$ cat config.mk
export PLATFORM = asap7
export DESIGN_NAME = uart_tx_arbiter
export DESIGN_NICKNAME = d
export VERILOG_FILES = /design/src/rtl/uart_tx_arbiter.sv
export SDC_FILE = /design/constraint.sdc
export NUM_CORES = 1
export LEC_CHECK = 0
export BUFFER_PORTS_ARGS = -buffer_cell BUFx2_ASAP7_75t_R
export CAP_MARGIN = 10
export CORE_UTILIZATION = 30
export CORNER = TC
export DETAILED_ROUTE_END_ITERATION = 6
export SLEW_MARGIN = 30
export SYNTH_ARGS = -nofsm -noshare
export SYNTH_HDL_FRONTEND = slang
export SYNTH_SLANG_ARGS = --single-unit
$ cat constraint.sdc
# times in ps, capacitances in fF
create_clock -name CLK -period 570 [get_ports CLK]
set_input_delay 114 -clock CLK [delete_from_list [all_inputs] [get_ports CLK]]
set_output_delay 114 -clock CLK [all_outputs]
set_load 2 [all_outputs]
$ cat src/rtl/uart_tx_arbiter.sv
// Round-robin owner selection for one shared UART TX serializer.
// Ports: REQ_* per-requester byte streams; TX_* serializer handshake; GRANT/ACTIVE owner status.
module uart_tx_arbiter #(
  parameter int N_REQ        = 4,
  parameter int DW           = 8,
  parameter int MAX_BURST    = 16,
  parameter int HOLD_TIMEOUT = 1024
) (
  input  logic                CLK,
  input  logic                RST_N,
  input  logic [N_REQ-1:0]    REQ_VALID,
  input  logic [N_REQ*DW-1:0] REQ_DATA,
  input  logic [N_REQ-1:0]    REQ_LAST,
  output logic [N_REQ-1:0]    REQ_READY,
  output logic [DW-1:0]       TX_DATA,
  output logic                TX_START,
  input  logic                TX_BUSY,
  output logic [N_REQ-1:0]    GRANT,
  output logic                ACTIVE
);

  localparam int IW = $clog2(N_REQ);
  localparam int BW = $clog2(MAX_BURST) + 1;
  localparam int TW = $clog2(HOLD_TIMEOUT) + 1;

  typedef enum logic [1:0] {
    S_IDLE,
    S_SEND,
    S_WAIT_BUSY,
    S_WAIT_DONE
  } state_e;

  state_e           state_q, state_d;
  logic [IW-1:0]    ptr_q, ptr_d;
  logic [IW-1:0]    own_q, own_d;
  logic [N_REQ-1:0] grant_q, grant_d;
  logic [BW-1:0]    burst_q, burst_d;
  logic [TW-1:0]    tmo_q, tmo_d;
  logic             last_q, last_d;
  logic [DW-1:0]    txd_q, txd_d;
  logic             start_q, start_d;

  logic [IW-1:0]    pick;
  logic             found;
  logic [DW-1:0]    sel_data;
  logic             sel_valid;
  logic             sel_last;

  // First valid requester after the last released owner, with wrap.
  always_comb begin
    pick  = '0;
    found = 1'b0;
    for (int k = 1; k <= N_REQ; k++) begin
      logic [IW-1:0] jj;
      jj = IW'((int'(ptr_q) + k) % N_REQ);
      if (!found && REQ_VALID[jj]) begin
        found = 1'b1;
        pick  = jj;
      end
    end
  end

  always_comb begin
    sel_data = '0;
    for (int i = 0; i < N_REQ; i++) begin
      if (own_q == IW'(i)) sel_data = REQ_DATA[i*DW +: DW];
    end
  end

  assign sel_valid = |(REQ_VALID & grant_q);
  assign sel_last  = |(REQ_LAST & grant_q);

  always_comb begin
    state_d   = state_q;
    ptr_d     = ptr_q;
    own_d     = own_q;
    grant_d   = grant_q;
    burst_d   = burst_q;
    tmo_d     = tmo_q;
    last_d    = last_q;
    txd_d     = txd_q;
    start_d   = 1'b0;
    REQ_READY = '0;
    unique case (state_q)
      S_IDLE: begin
        if (found) begin
          grant_d       = '0;
          grant_d[pick] = 1'b1;
          own_d         = pick;
          burst_d       = '0;
          tmo_d         = '0;
          state_d       = S_SEND;
        end
      end
      S_SEND: begin
        REQ_READY = grant_q & {N_REQ{~TX_BUSY}};
        if (sel_valid && !TX_BUSY) begin
          txd_d   = sel_data;
          start_d = 1'b1;
          last_d  = sel_last;
          burst_d = burst_q + BW'(1);
          tmo_d   = '0;
          state_d = S_WAIT_BUSY;
        end else if (!sel_valid) begin
          // Release on the cycle the count would reach the limit.
          if (tmo_q + TW'(1) == TW'(HOLD_TIMEOUT)) begin
            ptr_d   = own_q;
            grant_d = '0;
            state_d = S_IDLE;
          end else begin
            tmo_d = tmo_q + TW'(1);
          end
        end
      end
      S_WAIT_BUSY: begin
        if (TX_BUSY) state_d = S_WAIT_DONE;
      end
      S_WAIT_DONE: begin
        if (!TX_BUSY) begin
          if (last_q || burst_q == BW'(MAX_BURST)) begin
            ptr_d   = own_q;
            grant_d = '0;
            state_d = S_IDLE;
          end else begin
            state_d = S_SEND;
          end
        end
      end
      default: state_d = S_IDLE;
    endcase
  end

  always_ff @(posedge CLK or negedge RST_N) begin
    if (!RST_N) begin
      state_q <= S_IDLE;
      ptr_q   <= IW'(N_REQ - 1);
      own_q   <= '0;
      grant_q <= '0;
      burst_q <= '0;
      tmo_q   <= '0;
      last_q  <= 1'b0;
      txd_q   <= '0;
      start_q <= 1'b0;
    end else begin
      state_q <= state_d;
      ptr_q   <= ptr_d;
      own_q   <= own_d;
      grant_q <= grant_d;
      burst_q <= burst_d;
      tmo_q   <= tmo_d;
      last_q  <= last_d;
      txd_q   <= txd_d;
      start_q <= start_d;
    end
  end

  assign TX_DATA  = txd_q;
  assign TX_START = start_q;
  assign GRANT    = grant_q;
  assign ACTIVE   = |grant_q;

endmodule

---- Word-level counts from Yosys, hierarchy flattened ----
Cells that the tools add are included.
Widths: inputs -> output; s select.
operators by class
  add/sub/neg operators ................... 6
  bitwise logic cells ..................... 4
  equal/unequal tests ..................... 19
  $lt $le $gt $ge ......................... 6
  mux-type cells .......................... 54
  reductions and logical operators ........ 25
operators with widths
  operator               count
  $mux 11                4
  $mux 8                 4
  $mux 2                 15
  $mux 4                 7
  $pmux 11 s2            1
  $ne 2x2->1 const B     8
  $lt 2x3->1 const B     5
  $and 4x4->4            3
  $mux 1                 12
  $pmux 4 s3             1
  $reduce_or 4->1        3
  $add 11x1->11 const B  1
  $eq 11x11->1 const B   1
  $mux 5                 2
  $pmux 5 s2             1
  $ne 3x3->1 const B     3
  $bmux 1 s2             4
  $eq 2x2->1 const B     4
  $pmux 2 s4             1
  $reduce_and 7->1       1
  $reduce_and 6->1       1
  $add 5x1->5 const B    1
  $eq 5x5->1 const B     1
  $logic_and 1x1->1      5
  other kinds (16)       25
word-level totals
  output and inout bits ................... 18
  flip-flop bits (word level) ............. 36
  word-level logic and storage cells ...... 123

---- Depth between registers and ports, before layout ----
Gate-level depths: netlist of run 1.
  depth after elaboration ................. 19
  gate-level depth with buffers ........... 8

---- Least setup slack after synthesis of run 1 ----
No wires, ideal clock.
  path kind ............................... reg-to-reg
  start ................................... reg tmo_q[2]
  end ..................................... reg tmo_q[5]
  required time ........................... 543.1 ps
  setup time .............................. 26.9 ps
  path slack .............................. 221.2 ps
  stages on the path, launching flop included .. 8
  buffers on the path ..................... 1
  arrival time ............................ 321.9 ps
  cell sequence ........................... DFFASRHQNx1 > OR4x2 > OR4x2 > OR4x1 > OA221x2 > BUFx12f > OA21x2 > OAI22x1
between the ends
  cells in the longest elaborated chain, start to end .. 5
  elaborated cells between the ends (all ways) .. 8
  those cells by class .................... add/sub: 1; eq/ne: 2; mux: 4; reduce/logical: 1
ends and longest elaborated chain
  item                                                                  RTL line  source
  start, declared                                                       38        logic [TW-1:0] tmo_q, tmo_d;
  start signal, assigned                                                150       tmo_q <= tmo_d;
  $add 11x1->11 (*)                                                     106, 111
  parallel branches: the longest is 4 deep, another holds $eq 11x11->1  -
Mark *: on every way between the ends. The select of a mux whose other input is x is not followed.
A chain may end at the register's enable or synchronous reset.

---- Worst setup path in the final report of run 1 ----
  start ................................... reg state_q[0]
  end ..................................... reg last_q
between the ends
  cells in the longest elaborated chain, start to end .. 2
ends and longest elaborated chain
  item                        RTL line  source
  start, declared             33        state_e state_q, state_d;
  start signal, assigned      145       state_q <= state_d;
  $eq 2x1->1                  84        unique case (state_q)
  $reduce_and 2->1 (no line)  -
  end signal, assigned        151       last_q <= last_d;
  end, declared               39        logic last_q, last_d;
Every way passes these cells.

==> metrics.md, run 1 <==
| Metric | Value |
|---|---|
| CTS tree | `done` |
| # Post-CTS Setup Buffers | `0` |
| Via density | `6.31` |
| Final min period | `369 ps` |
| Via Count | `2,791` |
| M4 WL post-DR | `49 um` |
| R2r startpoint | `state_q[0]` |
| Crit-path cells | `NOR2x1 > NAND2x1 > AO21x1 > INVx1 > OA21x2` |
| Fraction of layout cells with a size suffix above 1 | `0.335` |
| Post-CTS sizing | `0` |
| Largest net degree at the start of global routing | `37` |
| Area grow syn2layout | `23.1%` |
| Die area | `164 sq um` |
| 1st-pass router iterations | `3` |
| Detail Route Antenna Nets | `0` |
| Top cell type's share of synthesized area | `0.390` |
| # setup viols final | `0` |
| Setup CP Type | `flop to flop` |
| Hpwl dp | `576 um` |
| Core Box Area | `113 sq um` |
| Pwr per Cell Area | `10,100 nW/um^2` |
| Logic pwr share | `0.578` |
| FF-to-FF End | `last_q` |
| Syn Inst Count | `271` |
| Critical-path maximum fanout | `16` |
| Vias in the first global route | `2,590` |
| P_sw | `193 uW` |
| Clk Latency, worst-skew pair | `56 ps` |
| CTS Hold Bufs | `0` |
| Min Hold Slack | `55.5 ps` |
| TritonCTS buffer count | `5` |
| FP Rows | `39` |
| Largest stage delay on the critical path | `96 ps` |
| Sequential area share after synthesis | `0.390` |
| Fmax | `2710 MHz` |
| Io pins | `61` |
| Slew @ Worst Pin | `171 ps` |
| WHS Path Cells | `1` |
| Max IR drop VDD | `3.59 mV` |
| Die width | `12.8 um` |
| Hold Startpoint | `TX_DATA[3]` |
| Register Area | `13.6 sq um` |
| IO buf count | `60` |
| Pint | `241 uW` |
| Reg2Reg Setup Slack | `201 ps` |
| Highest Signal Layer | `M5` |
| Initial Utilization | `0.310` |
| Routability Congestion | `0.532` |
| Total leakage power | `28.9 nW` |
| Worst setup EP type | `flop` |
| Per-cell routed wire length | `1.64 um` |
| Post-synth ARST share | `1.00` |
| DR DRC count | `0` |
| Max-cap viol count | `0` |
| Fill count | `612` |
| M2 Wirelength | `263 um` |
| GRT overflow | `0` |
| Post-layout power | `434 uW` |
| YS warnings | `1` |
| Synth top area cells | `DFFASRHQNx1 (39%), OAI21x1 (6.7%), NAND2x1 (6.5%), OA211x2 (6.3%), INVx1 (6.1%)` |
| Total Wirelength | `727 um` |
| Final core occ | `0.381` |
| Worst-case reg-to-reg path depth | `5` |
| Gr usage total | `0.0535` |
| Status | `finished clean` |
| Mean post-synth cell area | `0.129 sq um` |
| DR WL M3 | `368 um` |
| Hold Crit Class | `flop to flop` |
| Dominant cell type by area after synthesis | `DFFASRHQNx1` |
| Clock Power Share | `0.105` |
| Reg clk slew, reported paths | `23 ps` |
| Synthesized area | `35.0 sq um` |
| First-pass GRT wire length | `1160 um` |
| Nature of the critical path startpoint | `flop` |
| Distinct cells, synth | `30` |
| Commonest cells after routing, fill and taps aside | `BUFx2 (62), INVx1 (49), DFFASRHQNx1 (36), TIEHIx1 (36), NAND2x1 (26)` |
| Worst path required time | `621 ps` |
| Reg power frac | `0.317` |
| Setup_tns | `0 ps` |
| Fin nets | `406` |
| Root buf cell | `BUFx4` |
| RSZ-0062 raised after global routing | `false` |
| Die height | `12.8 um` |
| Slowest cell on crit path | `DFFASRHQNx1` |
| Max-slew violation count | `0` |
| Worst-case clock buffer depth | `2` |
| Seq cells post-synth | `36` |
| Ant. Diodes | `0` |
| Multi-input gate area | `18.0 sq um` |
| Slew headroom | `0.466` |
| Commonest non-fill, non-tap cell in the layout | `BUFx2` |
| CTS sink cnt | `36` |
| H-tree levels | `2` |
| Synth Flop Type | `DFFASRHQNx1` |
| Final Cycle Share | `0.647` |
| Sw frac | `0.444` |
| Crit path DAT | `420 ps` |
| Final Hold Fails | `0` |
| Hold EP | `TX_DATA[3]` |
| Clk_skew | `4.22 ps` |
| Iter 0 DRT Violations | `55` |
flip-flops by register name, indices dropped and copies added (netlist names):
register	count
state_q	2
burst_q	5
own_q	2
last_q	1
ptr_q	2
TX_DATA	8
GRANT	4
tmo_q	11
TX_START	1
stage by stage:
stage          cells  instance area (sq um)  setup WS, ps
2_1_floorplan    306                   36.6           221
3_3_place_gp     432                   42.1           180
3_5_place_dp     434                   42.4           173
4_1_cts          442                   43.1           201
5_1_grt          442                   43.1           189
6_report         442                   43.1           201
metal layers:
layer | vias up | global-route usage
M6 | 0 | 0
M1 | 1067 | -
M4 | 54 | 0.0158
M5 | 0 | 0.0238
M3 | 122 | 0.110
M7 | - | 0
M2 | 1548 | 0.111
how the worst max path moves through the flow:
stage / from / end / slack [ps] / cells past startpoint
floorplan: tmo_q[2] / tmo_q[5] / 221 / 7
global placement: TX_BUSY / last_q / 180 / 6
detailed placement: TX_BUSY / last_q / 173 / 6
CTS: state_q[0] / REQ_READY[2] / 201 / 3
global route: state_q[0] / last_q / 189 / 5
finish: state_q[0] / last_q / 201 / 5
cell usage after synthesis (9+ instances only):
master	n
AND3x1	11
AO21x1	12
BUFx2	10
DFFASRHQNx1	36
INVx1	49
NAND2x1	26
NOR2x1	10
OA211x2	19
OA21x2	16
OAI21x1	20
OAI22x1	9
OR3x1	15
cell type report:
| class | count | share of cell area |
|---|---|---|
| Tap cell | 78 | 0.0527 |
| Tie cell | 36 | 0.0365 |
| Multi-Input combinational cell | 172 | 0.417 |
| Clock inverter | 1 | 0.00237 |
| Timing Repair Buffer | 63 | 0.110 |
| Clock buffer | 7 | 0.0152 |
| Inverter | 49 | 0.0497 |
| Sequential cell | 36 | 0.316 |
cell families (layout without fill, tap and decap cells):
family	count (synthesis)	in the layout	synth area share
compound gates	87	87	0.287
xor+xnor	3	3	0.0137
buf+inv	62	120	0.0961
flops	36	36	0.390
other cells	1	36	0.00125
simple gates	82	82	0.212
power groups by stage:
stage / combinational, mW / sequential (mW) / clock (mW)
3_3_place_gp: 0.239 / 0.146 / 0
4_1_cts: 0.252 / 0.138 / 0.0474
6_report: 0.251 / 0.138 / 0.0456
3_5_place_dp: 0.252 / 0.140 / 0
5_1_grt: 0.265 / 0.140 / 0.0493
2_1_floorplan: 0.229 / 0.127 / 0
worst max-delay path, delay by kind of cell (launching register included):
| kind | cells | cell delay [ps] |
|---|---|---|
| buffers and inverters | 1 | 80 |
| DFF | 1 | 96 |
| and+or+nand+nor | 2 | 68 |
| AOI/OAI and AO/OA | 2 | 114 |
No activity file was read; power rests on OpenSTA's default activity.
==> inputs of run 2 (changes only) <==
==> constraint.sdc (replaced) <==
# times in ps, capacitances in fF
create_clock -name CLK -period 370 [get_ports CLK]
set_input_delay 74 -clock CLK [delete_from_list [all_inputs] [get_ports CLK]]
set_output_delay 74 -clock CLK [all_outputs]
set_load 2 [all_outputs]
==> run 2 against run 1 <==
Effect of this change:
- critical path depth rose by 1
- die area did not move
- combinational power rose by 62%
- via count fell by 1.0%
- critical path type unchanged
- critical endpoint is now tmo_q[8]
==> metrics.md, run 2 (synthesized netlist as in run 1, its figures left out) <==
| Metric | Value |
|---|---|
| Crit path DAT | `371 ps` |
| Fmax | `2980 MHz` |
| Setup_tns | `0 ps` |
| Ant. Diodes | `0` |
| # setup viols final | `0` |
| FF-to-FF End | `tmo_q[8]` |
| Routability Congestion | `0.524` |
| CTS tree | `done` |
| Slowest cell on crit path | `DFFASRHQNx1` |
| Commonest non-fill, non-tap cell in the layout | `BUFx2` |
| Via Count | `2,763` |
| Clk Latency, worst-skew pair | `57 ps` |
| Largest net degree at the start of global routing | `37` |
| Register Area | `13.6 sq um` |
| H-tree levels | `2` |
| Worst-case reg-to-reg path depth | `6` |
| 1st-pass router iterations | `3` |
| Pwr per Cell Area | `15,400 nW/um^2` |
| Final min period | `335 ps` |
| Total leakage power | `29.7 nW` |
| FP Rows | `39` |
| Per-cell routed wire length | `1.61 um` |
| Worst-case clock buffer depth | `2` |
| Die area | `164 sq um` |
| Setup CP Type | `flop to flop` |
| Multi-input gate area | `18.0 sq um` |
| Max IR drop VDD | `5.30 mV` |
| Reg2Reg Setup Slack | `35 ps` |
| R2r startpoint | `tmo_q[2]` |
| Fin nets | `412` |
| Final Hold Fails | `0` |
| Root buf cell | `BUFx4` |
| Max-cap viol count | `0` |
| Initial Utilization | `0.310` |
| CTS sink cnt | `36` |
| Crit-path cells | `OR4x2 > OR4x2 > OR4x1 > OA221x2 > OA21x2 > OAI22x1` |
| Status | `finished clean` |
| Max FFs per register | `11` |
| Slew @ Worst Pin | `166 ps` |
| GRT overflow | `0` |
| Commonest cells after routing, fill and taps aside | `BUFx2 (60), INVx1 (49), DFFASRHQNx1 (36), TIEHIx1 (36), NAND2x1 (26)` |
| Hold Crit Class | `primary input to asynchronous set/reset pin` |
| Final core occ | `0.384` |
| Hpwl dp | `560 um` |
| CP most frequent cell | `OR4x2` |
| Nature of the critical path startpoint | `flop` |
| DR DRC count | `0` |
| IO buf count | `60` |
| Total Wirelength | `722 um` |
| Iter 0 DRT Violations | `87` |
| First-pass GRT wire length | `1160 um` |
| Clk_skew | `4.13 ps` |
| Slew headroom | `0.480` |
| CP delay by family, top | `simple AND/OR/NAND/NOR gates` |
| Fraction of layout cells with a size suffix above 1 | `0.346` |
| Post-CTS sizing | `0` |
| Area grow syn2layout | `24.2%` |
| Die height | `12.8 um` |
| Fill count | `595` |
| Detail Route Antenna Nets | `0` |
| Worst path required time | `405 ps` |
| Reg clk slew, reported paths | `23 ps` |
| TritonCTS buffer count | `5` |
| Die width | `12.8 um` |
| # Post-CTS Setup Buffers | `0` |
| Core Box Area | `113 sq um` |
| Vias in the first global route | `2,644` |
| RSZ-0062 raised after global routing | `false` |
| Largest stage delay on the critical path | `64 ps` |
| Reg with most FFs | `tmo_q` |
| Max-slew violation count | `0` |
| Final Cycle Share | `0.907` |
| Gr usage total | `0.0541` |
| Via density | `6.17` |
| CTS Hold Bufs | `0` |
| Critical-path maximum fanout | `13` |
| Io pins | `61` |
| Worst setup EP type | `flop` |
| CP Buf/Inv Count | `0` |
## run 2: cell count changes in the layout (fill, tap and decap cells not counted), sizes merged
cell,change
INV,+2
BUF,+4
## run 2: area by class of cell
cell class,count,area share
Multi-Input combinational cell,172,0.413
Sequential cell,36,0.314
Timing Repair Buffer,69,0.119
Tap cell,78,0.0523
Inverter,49,0.0493
Tie cell,36,0.0362
Clock buffer,5,0.0117
Clock inverter,3,0.00503
## run 2: where the power goes
part | switching [mW] | total (mW) | internal (mW)
combinational | 0.220 | 0.406 | 0.186
clock | 0.0429 | 0.0707 | 0.0278
sequential | 0.0379 | 0.195 | 0.157
total | 0.300 | 0.672 | 0.371
## run 2: worst max-delay path by stage
stage               end     start  slack [ps]  cells after the start
2_1_floorplan  tmo_q[5]  tmo_q[2]          21                      7
3_3_place_gp   tmo_q[0]  tmo_q[3]          38                      6
3_5_place_dp   tmo_q[0]  tmo_q[2]          34                      6
4_1_cts        tmo_q[8]  tmo_q[2]          35                      6
5_1_grt        tmo_q[5]  tmo_q[2]          28                      6
6_report       tmo_q[8]  tmo_q[2]          35                      6
## run 2: layer usage
layer / routed length (um) / global-route usage
M2: 276 / 0.118
M3: 343 / 0.102
M4: 42 / 0.0148
M5: 59 / 0.0321
M6: 0 / 0
M7: 0 / 0
## run 2: through the flow
stage / worst slack (ps) / power, mW / hold slack [ps] / instance area [sq um] / cells
final: 34.6 / 0.672 / 42.7 / 43.5 / 448
after global routing: 28.3 / 0.705 / 45.8 / 43.5 / 448
after CTS: 34.5 / 0.677 / 44.9 / 43.5 / 448
after detailed placement: 34.4 / 0.606 / 56.6 / 42.8 / 440
after global placement: 37.8 / 0.604 / 56.4 / 42.8 / 440
after floorplan: 21.2 / 0.549 / 47.3 / 36.6 / 306
==> inputs of run 3 (changes only) <==
--- a/config.mk
+++ b/config.mk
@@ -7,7 +7,7 @@
 export LEC_CHECK = 0
 export BUFFER_PORTS_ARGS = -buffer_cell BUFx2_ASAP7_75t_R
 export CAP_MARGIN = 10
-export CORE_UTILIZATION = 30
+export CORE_UTILIZATION = 40
 export CORNER = TC
 export DETAILED_ROUTE_END_ITERATION = 6
 export SLEW_MARGIN = 30
==> run 3 against run 2 <==
Effect of this change:
- worst hold slack got worse by 22 ps
- count of clock-buffer cells in the layout unchanged
- sequential share of layout area increased by 0.21 points
- critical path depth unchanged
==> metrics.md, run 3 (synthesized netlist as in run 1, its figures left out) <==
| Metric | Value |
|---|---|
| M4 WL post-DR | `53 um` |
| Area grow syn2layout | `23.3%` |
| Hpwl dp | `558 um` |
| Reg with most FFs | `tmo_q` |
| Post-CTS sizing | `0` |
| Iter 0 DRT Violations | `64` |
| Die height | `11.4 um` |
| Gr usage total | `0.0723` |
| Total Wirelength | `714 um` |
| Via density | `6.23` |
| Via Count | `2,735` |
| Final Hold Fails | `0` |
| Clk_skew | `5.09 ps` |
| Commonest cells after routing, fill and taps aside | `BUFx2 (65), INVx1 (49), DFFASRHQNx1 (36), TIEHIx1 (36), NAND2x1 (26)` |
| Fill count | `530` |
| Commonest non-fill, non-tap cell in the layout | `BUFx2` |
| CTS Hold Bufs | `0` |
| Detail Route Antenna Nets | `0` |
| M2 Wirelength | `285 um` |
| Pwr per Cell Area | `15,400 nW/um^2` |
| CTS sink cnt | `36` |
| DR WL M3 | `339 um` |
| Initial Utilization | `0.411` |
| Die area | `129 sq um` |
| Fraction of layout cells with a size suffix above 1 | `0.348` |
| Max-slew violation count | `0` |
| Largest net degree at the start of global routing | `25` |
| Post-layout power | `665 uW` |
| Setup_tns | `0 ps` |
| Max-cap viol count | `0` |
| Critical-path maximum fanout | `13` |
| Root buf cell | `BUFx2` |
| Status | `finished clean` |
| Nature of the critical path startpoint | `flop` |
| Per-cell routed wire length | `1.63 um` |
| Max IR drop VDD | `3.52 mV` |
| Final min period | `342 ps` |
| Slew @ Worst Pin | `114 ps` |
| # setup viols final | `0` |
| Routability Congestion | `0.531` |
| H-tree levels | `2` |
| Clk Latency, worst-skew pair | `53 ps` |
| Core Box Area | `85.3 sq um` |
| Setup CP Type | `flop to flop` |
| Io pins | `61` |
| CTS tree | `done` |
| Worst setup EP type | `flop` |
| IO buf count | `60` |
| DR DRC count | `0` |
| Worst-case clock buffer depth | `2` |
| Min Hold Slack | `20.3 ps` |
| Max FFs per register | `11` |
| Final Cycle Share | `0.923` |
| Register Area | `13.6 sq um` |
| GRT overflow | `0` |
| Reg clk slew, reported paths | `36 ps` |
| Fmax | `2930 MHz` |
| Crit-path cells | `OR4x2 > OR4x2 > OR4x1 > OA221x2 > OA21x2 > OAI22x1` |
| Highest Signal Layer | `M5` |
| Slowest cell on crit path | `DFFASRHQNx1` |
| Ant. Diodes | `0` |
| Multi-input gate area | `18.0 sq um` |
| First-pass GRT wire length | `1190 um` |
| Largest stage delay on the critical path | `69 ps` |
| CP most frequent cell | `OR4x2` |
| Total leakage power | `29.6 nW` |
| Fin nets | `413` |
| Die width | `11.4 um` |
| TritonCTS buffer count | `5` |
| Slew headroom | `0.643` |
| FP Rows | `34` |
| RSZ-0062 raised after global routing | `false` |
| Worst path required time | `404 ps` |
| # Post-CTS Setup Buffers | `0` |
| Hold Crit Class | `primary input to asynchronous set/reset pin` |
| Crit path DAT | `376 ps` |
| Vias in the first global route | `2,627` |
| 1st-pass router iterations | `3` |
-- run 3: cell count changes in the layout (fill, tap and decap cells not counted) --
| cell | previous run | this run |
|---|---|---|
| BUFx6f | 0 | 1 |
| BUFx4 | 5 | 0 |
| BUFx2 | 60 | 65 |
-- run 3: path summary, 6_finish.rpt --
path,start,to,slack (ps),cells after the start
max in group asynchronous,RST_N,TX_DATA[1],268,2
min reg2reg,TX_DATA[2],TX_DATA[2],54,1
min,RST_N,GRANT[1],20,1
min in group CLK,TX_DATA[2],TX_DATA[2],54,1
max,tmo_q[3],tmo_q[5],28,6
max reg2reg,tmo_q[3],tmo_q[5],28,6
-- run 3: through the flow --
stage          setup slack (ps)  cells   util  cell area, sq um
2_1_floorplan              21.2    306      -              36.6
3_3_place_gp               36.0    431  0.500              42.6
3_5_place_dp               32.3    431  0.500              42.6
4_1_cts                    27.3    439  0.507              43.2
5_1_grt                    20.9    439  0.507              43.2
6_report                   28.3    439  0.507              43.2
-- run 3: area by class of cell --
cell class | count | share of cell area
Multi-Input combinational cell | 172 | 0.416
Sequential cell | 36 | 0.316
Timing Repair Buffer | 70 | 0.123
Inverter | 49 | 0.0496
Tap cell | 68 | 0.0459
Tie cell | 36 | 0.0364
Clock buffer | 5 | 0.00843
Clock inverter | 3 | 0.00506
-- run 3: critical path, delay by kind of cell (launching register included) --
family | cells | cell delay, ps
AND/OR/NAND/NOR | 3 | 148
AO/OA/AOI/OAI | 3 | 104
flip-flops | 1 | 69
-- run 3: power breakdown --
group          internal (mW)  switching (mW)
Sequential             0.156          0.0455
Combinational          0.190           0.215
Clock                 0.0172          0.0409
-- run 3: routing by layer --
metal,GRT usage,up-vias
M4,0.0217,44
M5,0.0288,0
M1,-,1081
M6,0,0
M7,0,-
M2,0.164,1477
M3,0.140,133
